--- config.mk ---
export PLATFORM = asap7
export DESIGN_NAME = reg_fifo
export DESIGN_NICKNAME = d
export VERILOG_FILES = /design/src/rtl/reg_fifo.sv
export SDC_FILE = /design/constraint.sdc
export NUM_CORES = 1
export LEC_CHECK = 0
export BUFFER_PORTS_ARGS = -buffer_cell BUFx2_ASAP7_75t_R
export CAP_MARGIN = 40
export CORE_MARGIN = 2.5
export CORE_UTILIZATION = 50
export CORNER = TC
export CTS_BUF_LIST = BUFx16f_ASAP7_75t_R
export DETAILED_ROUTE_END_ITERATION = 8
export GPL_ROUTABILITY_DRIVEN = 0
export GPL_TIMING_DRIVEN = 0
export HOLD_SLACK_MARGIN = 10.0
export PLACE_DENSITY = 0.7
export SETUP_SLACK_MARGIN = 50.0
export SLEW_MARGIN = 20
export SYNTH_ARGS = -nofsm -noshare
export SYNTH_HDL_FRONTEND = slang
export SYNTH_SLANG_ARGS = --single-unit
export TNS_END_PERCENT = 10
--- constraint.sdc ---
# times in ps, capacitances in fF
create_clock -name clk -period 320 [get_ports clk]
set_clock_uncertainty 10 [all_clocks]
set_input_delay 0 -clock clk [delete_from_list [all_inputs] [get_ports clk]]
set_output_delay 0 -clock clk [all_outputs]
set_load 2 [all_outputs]
--- src/rtl/reg_fifo.sv ---
// Register-based synchronous FIFO with first-word-fall-through output.
// Handshake flags depend only on registered occupancy, so neither side sees a combinational path.
module reg_fifo #(
  parameter int unsigned BIT_WIDTH = 16,
  parameter int unsigned DEPTH     = 4
) (
  input  logic                         clk,
  input  logic                         rst_n,
  input  logic                         flush,
  input  logic [BIT_WIDTH-1:0]         in_data,
  input  logic                         in_valid,
  output logic                         in_ready,
  output logic [BIT_WIDTH-1:0]         out_data,
  output logic                         out_valid,
  input  logic                         out_ready,
  output logic [$clog2(DEPTH+1)-1:0]   count
);

  localparam int unsigned PtrW = $clog2(DEPTH);
  localparam int unsigned CntW = $clog2(DEPTH + 1);
  localparam logic [CntW-1:0] CntFull = CntW'(DEPTH);

  logic [BIT_WIDTH-1:0] mem_q [DEPTH];
  logic [PtrW-1:0]      wr_ptr_q, wr_ptr_d;
  logic [PtrW-1:0]      rd_ptr_q, rd_ptr_d;
  logic [CntW-1:0]      count_q, count_d;
  logic                 push, pop;

  assign in_ready  = (count_q != CntFull);
  assign out_valid = (count_q != '0);
  assign out_data  = mem_q[rd_ptr_q];
  assign count     = count_q;

  assign push = in_valid & in_ready;
  assign pop  = out_valid & out_ready;

  // Power-of-two depth lets the pointers wrap by natural overflow.
  always_comb begin
    wr_ptr_d = wr_ptr_q;
    rd_ptr_d = rd_ptr_q;
    count_d  = count_q;
    if (flush) begin
      wr_ptr_d = '0;
      rd_ptr_d = '0;
      count_d  = '0;
    end else begin
      if (push) wr_ptr_d = wr_ptr_q + PtrW'(1);
      if (pop)  rd_ptr_d = rd_ptr_q + PtrW'(1);
      unique case ({push, pop})
        2'b10:   count_d = count_q + CntW'(1);
        2'b01:   count_d = count_q - CntW'(1);
        default: count_d = count_q;
      endcase
    end
  end

  always_ff @(posedge clk) begin
    if (!rst_n) begin
      wr_ptr_q <= '0;
      rd_ptr_q <= '0;
      count_q  <= '0;
    end else begin
      wr_ptr_q <= wr_ptr_d;
      rd_ptr_q <= rd_ptr_d;
      count_q  <= count_d;
    end
  end

  // Storage is never reset; a stray write during flush or reset is invisible once pointers clear.
  always_ff @(posedge clk) begin
    if (push) begin
      mem_q[wr_ptr_q] <= in_data;
    end
  end

endmodule

==> metrics <==
outcome=finished, final reports clean; Slew Limit Headroom=85.0%; hpwl dp=743 um; top-count cell post-synth=DFFHQNx1; top cell type's share of synthesized area=42.6%; clock network power share=37.2%; Port Buffers=41; max cap viols=0; Slew Limit Fails=0; synthesized area=50.0 um^2; Reg2Reg Setup Slack=57 ps; fin nets=551; Max IR drop VDD=5.78 mV; Post-synth top cells=73 x DFFHQNx1, 62 x AO21x1, 57 x INVx1, 35 x AND3x1; Synth Register Bits=73; power share of the sequential group=42.6%; critical path endpoint category=flop; Hold Path Depth=5; leakage power=60.0 nW; Synth Warn #=1; Post-CTS Setup Inserts=0; Worst-Margin Slew=47.8 ps; Worst Path Max Fanout=10; number of remaining DRC errors=0; min Tclk post-route=263 ps; clk root buf=BUFx16f; sw frac=24.4%; syn avg cell area=0.123 um^2; NetSw=0.000206 W; largest net degree at the start of global routing=12; CTS buffer count=9; Reg-to-Reg Start=count[1]; share of cells above drive strength 1=44.1%; # diodes=0; CTS HTree Levels=3; DRT antenna net count=0; asr flop ratio synth=0%; boundary pin count=42; endpoints failing setup=0; vias in the first global route=3586; worst hold margin=13.1 ps; Crit Path Class=reg2reg; Min-Delay Startpoint=out_ready; first-pass GRT wire length=1.78 mm; final hold vios=0; post-synthesis cell type count=23; WL/cell=1.87 um; Cell Int Power=0.000637 W; Initial Util=51.8%; Area contributors post-synth=DFFHQNx1 43%, AO21x1 11%, AND3x1 6.1%; Die Wd=15.0 um; core area=96.6 um^2; Critical Path RT=344 ps; chip height=15.0 um; Final period util=82.2%; die area=225 um^2; Placement Rows=36; WL final=1.14 mm; logic gate share of total power=20.2%; TritonRoute pass-1 iters=3; Fill cells=519; Yosys top cell by area=DFFHQNx1; GRT Util Overall=6.11%; prevailing post-synth register cell=DFFHQNx1; PD cells=13200 nW/um^2; remaining global-route overflow=0; worst hold path class=in2reg; reg2reg path depth=6; Post-Syn Instances=405; clock latency at the later pin of the worst-skew pair=48 ps; clk sink count=73; final core utilization=66.2%; Achievable Freq=3800 MHz; DR vias=3872; final setup TNS=0 ps; sequential area share after synthesis=42.6%; CP Launch Type=flop; syn_nets=426; r2r endpoint=mem_q[3][8]; unrepaired setup endpoints after global routing=yes; clock transition at the registers of the reported paths=11 ps; clock buffer depth=2; CTS tree=done; Layout area overhead=27.9%; via/cell ratio=6.38; Critical Path AT=287 ps; Starting DRT DRC Count=88
how the worst max path moves through the flow:
stage	end	start	slack (ps)
6_report	mem_q[3][8]	count[1]	57
5_1_grt	out_data[15]	flop	49
4_1_cts	out_data[4]	flop	45
3_5_place_dp	mem_q[1][0]	count[0]	59
3_3_place_gp	mem_q[1][0]	count[0]	62
2_1_floorplan	mem_q[1][0]	count[0]	83
logic make-up (layout without fill, tap and decap cells):
family                    count (synthesis)  count (layout)  synth area share, %
AOI/OAI and AO/OA                       125             125                 24.4
xor gates and xnor gates                  3               3                0.962
and+or+nand+nor                         119             119                 21.2
DFF                                      73              73                 42.6
buffers and inverters                    85             215                 10.8
final cells by class:
type	count	area (um^2)	share of cell area, %
Clock buffer	9	2.89	4.52
Tap cell	72	2.10	3.28
Multi-Input combinational cell	247	23.3	36.4
Timing Repair Buffer	114	8.31	13.0
Clock inverter	7	0.394	0.616
Inverter	58	2.58	4.04
Sequential cell	73	21.3	33.4
Buffer	27	3.03	4.74
layout by cell type (no fill, tap or decap), drive strengths merged:
cell type / synthesis / final
OA211: 21 / 21
AO21: 82 / 82
XOR2: 1 / 1
OR3: 3 / 3
AND2: 6 / 6
OAI21: 1 / 1
NAND2: 37 / 37
OA21: 20 / 20
NOR2: 34 / 34
XNOR2: 2 / 2
DFFHQN: 73 / 73
BUF: 27 / 150
INV: 58 / 65
AO221: 1 / 1
AND3: 35 / 35
AND4: 1 / 1
OR2: 3 / 3
routing by layer:
| metal | part of all wire [%] | wire length [um] | global-route usage [%] | vias to the layer above |
|---|---|---|---|---|
| M5 | 2.9 | 33 | 1.84 | 0 |
| M7 | 0 | 0 | 0 | - |
| M3 | 47 | 537 | 12.0 | 197 |
| M2 | 41 | 461 | 13.4 | 2071 |
| M6 | 0 | 0 | 0 | 0 |
| M1 | - | - | - | 1571 |
| M4 | 9.3 | 106 | 2.44 | 33 |
per-stage QoR:
step                      setup slack, ps  cell area [um^2]  power (W)  std cells
after detailed placement             58.6              55.1   0.000517        518
after CTS                            44.7              63.7   0.000845        607
after global placement               62.5              55.1   0.000515        518
after global routing                 49.3              63.9   0.000864        607
final                                57.0              63.9   0.000843        607
after floorplan                      83.3              50.0   0.000488        405
power groups by stage:
stage	logic (W)	clock network, W	registers (W)
detailed placement	0.000152	0	0.000365
floorplan	0.000125	0	0.000363
global placement	0.000150	0	0.000365
finish	0.000170	0.000314	0.000359
global route	0.000179	0.000324	0.000361
CTS	0.000170	0.000315	0.000359
timing repair:
action	in CTS	in global routing
endpoints found under the hold margin	73	0
resized for setup	2	10
hold buffers	73	0
endpoints found under the setup margin	14	16
flip-flops by register name (all words and copies together), names as in the netlist, named ones only:
signal	flops
count	3
wr_ptr_q	2
rd_ptr_q	2
mem_q	64
worst max-delay path, stage by stage (launching register included):
cell and delay [ps]:
DFFHQNx2 73, NAND2x2 28, OA211x2 31, BUFx3 23
BUFx2 38, AO21x1 26, BUFx2 18
Note: power is estimated with default switching activity, not from simulation.
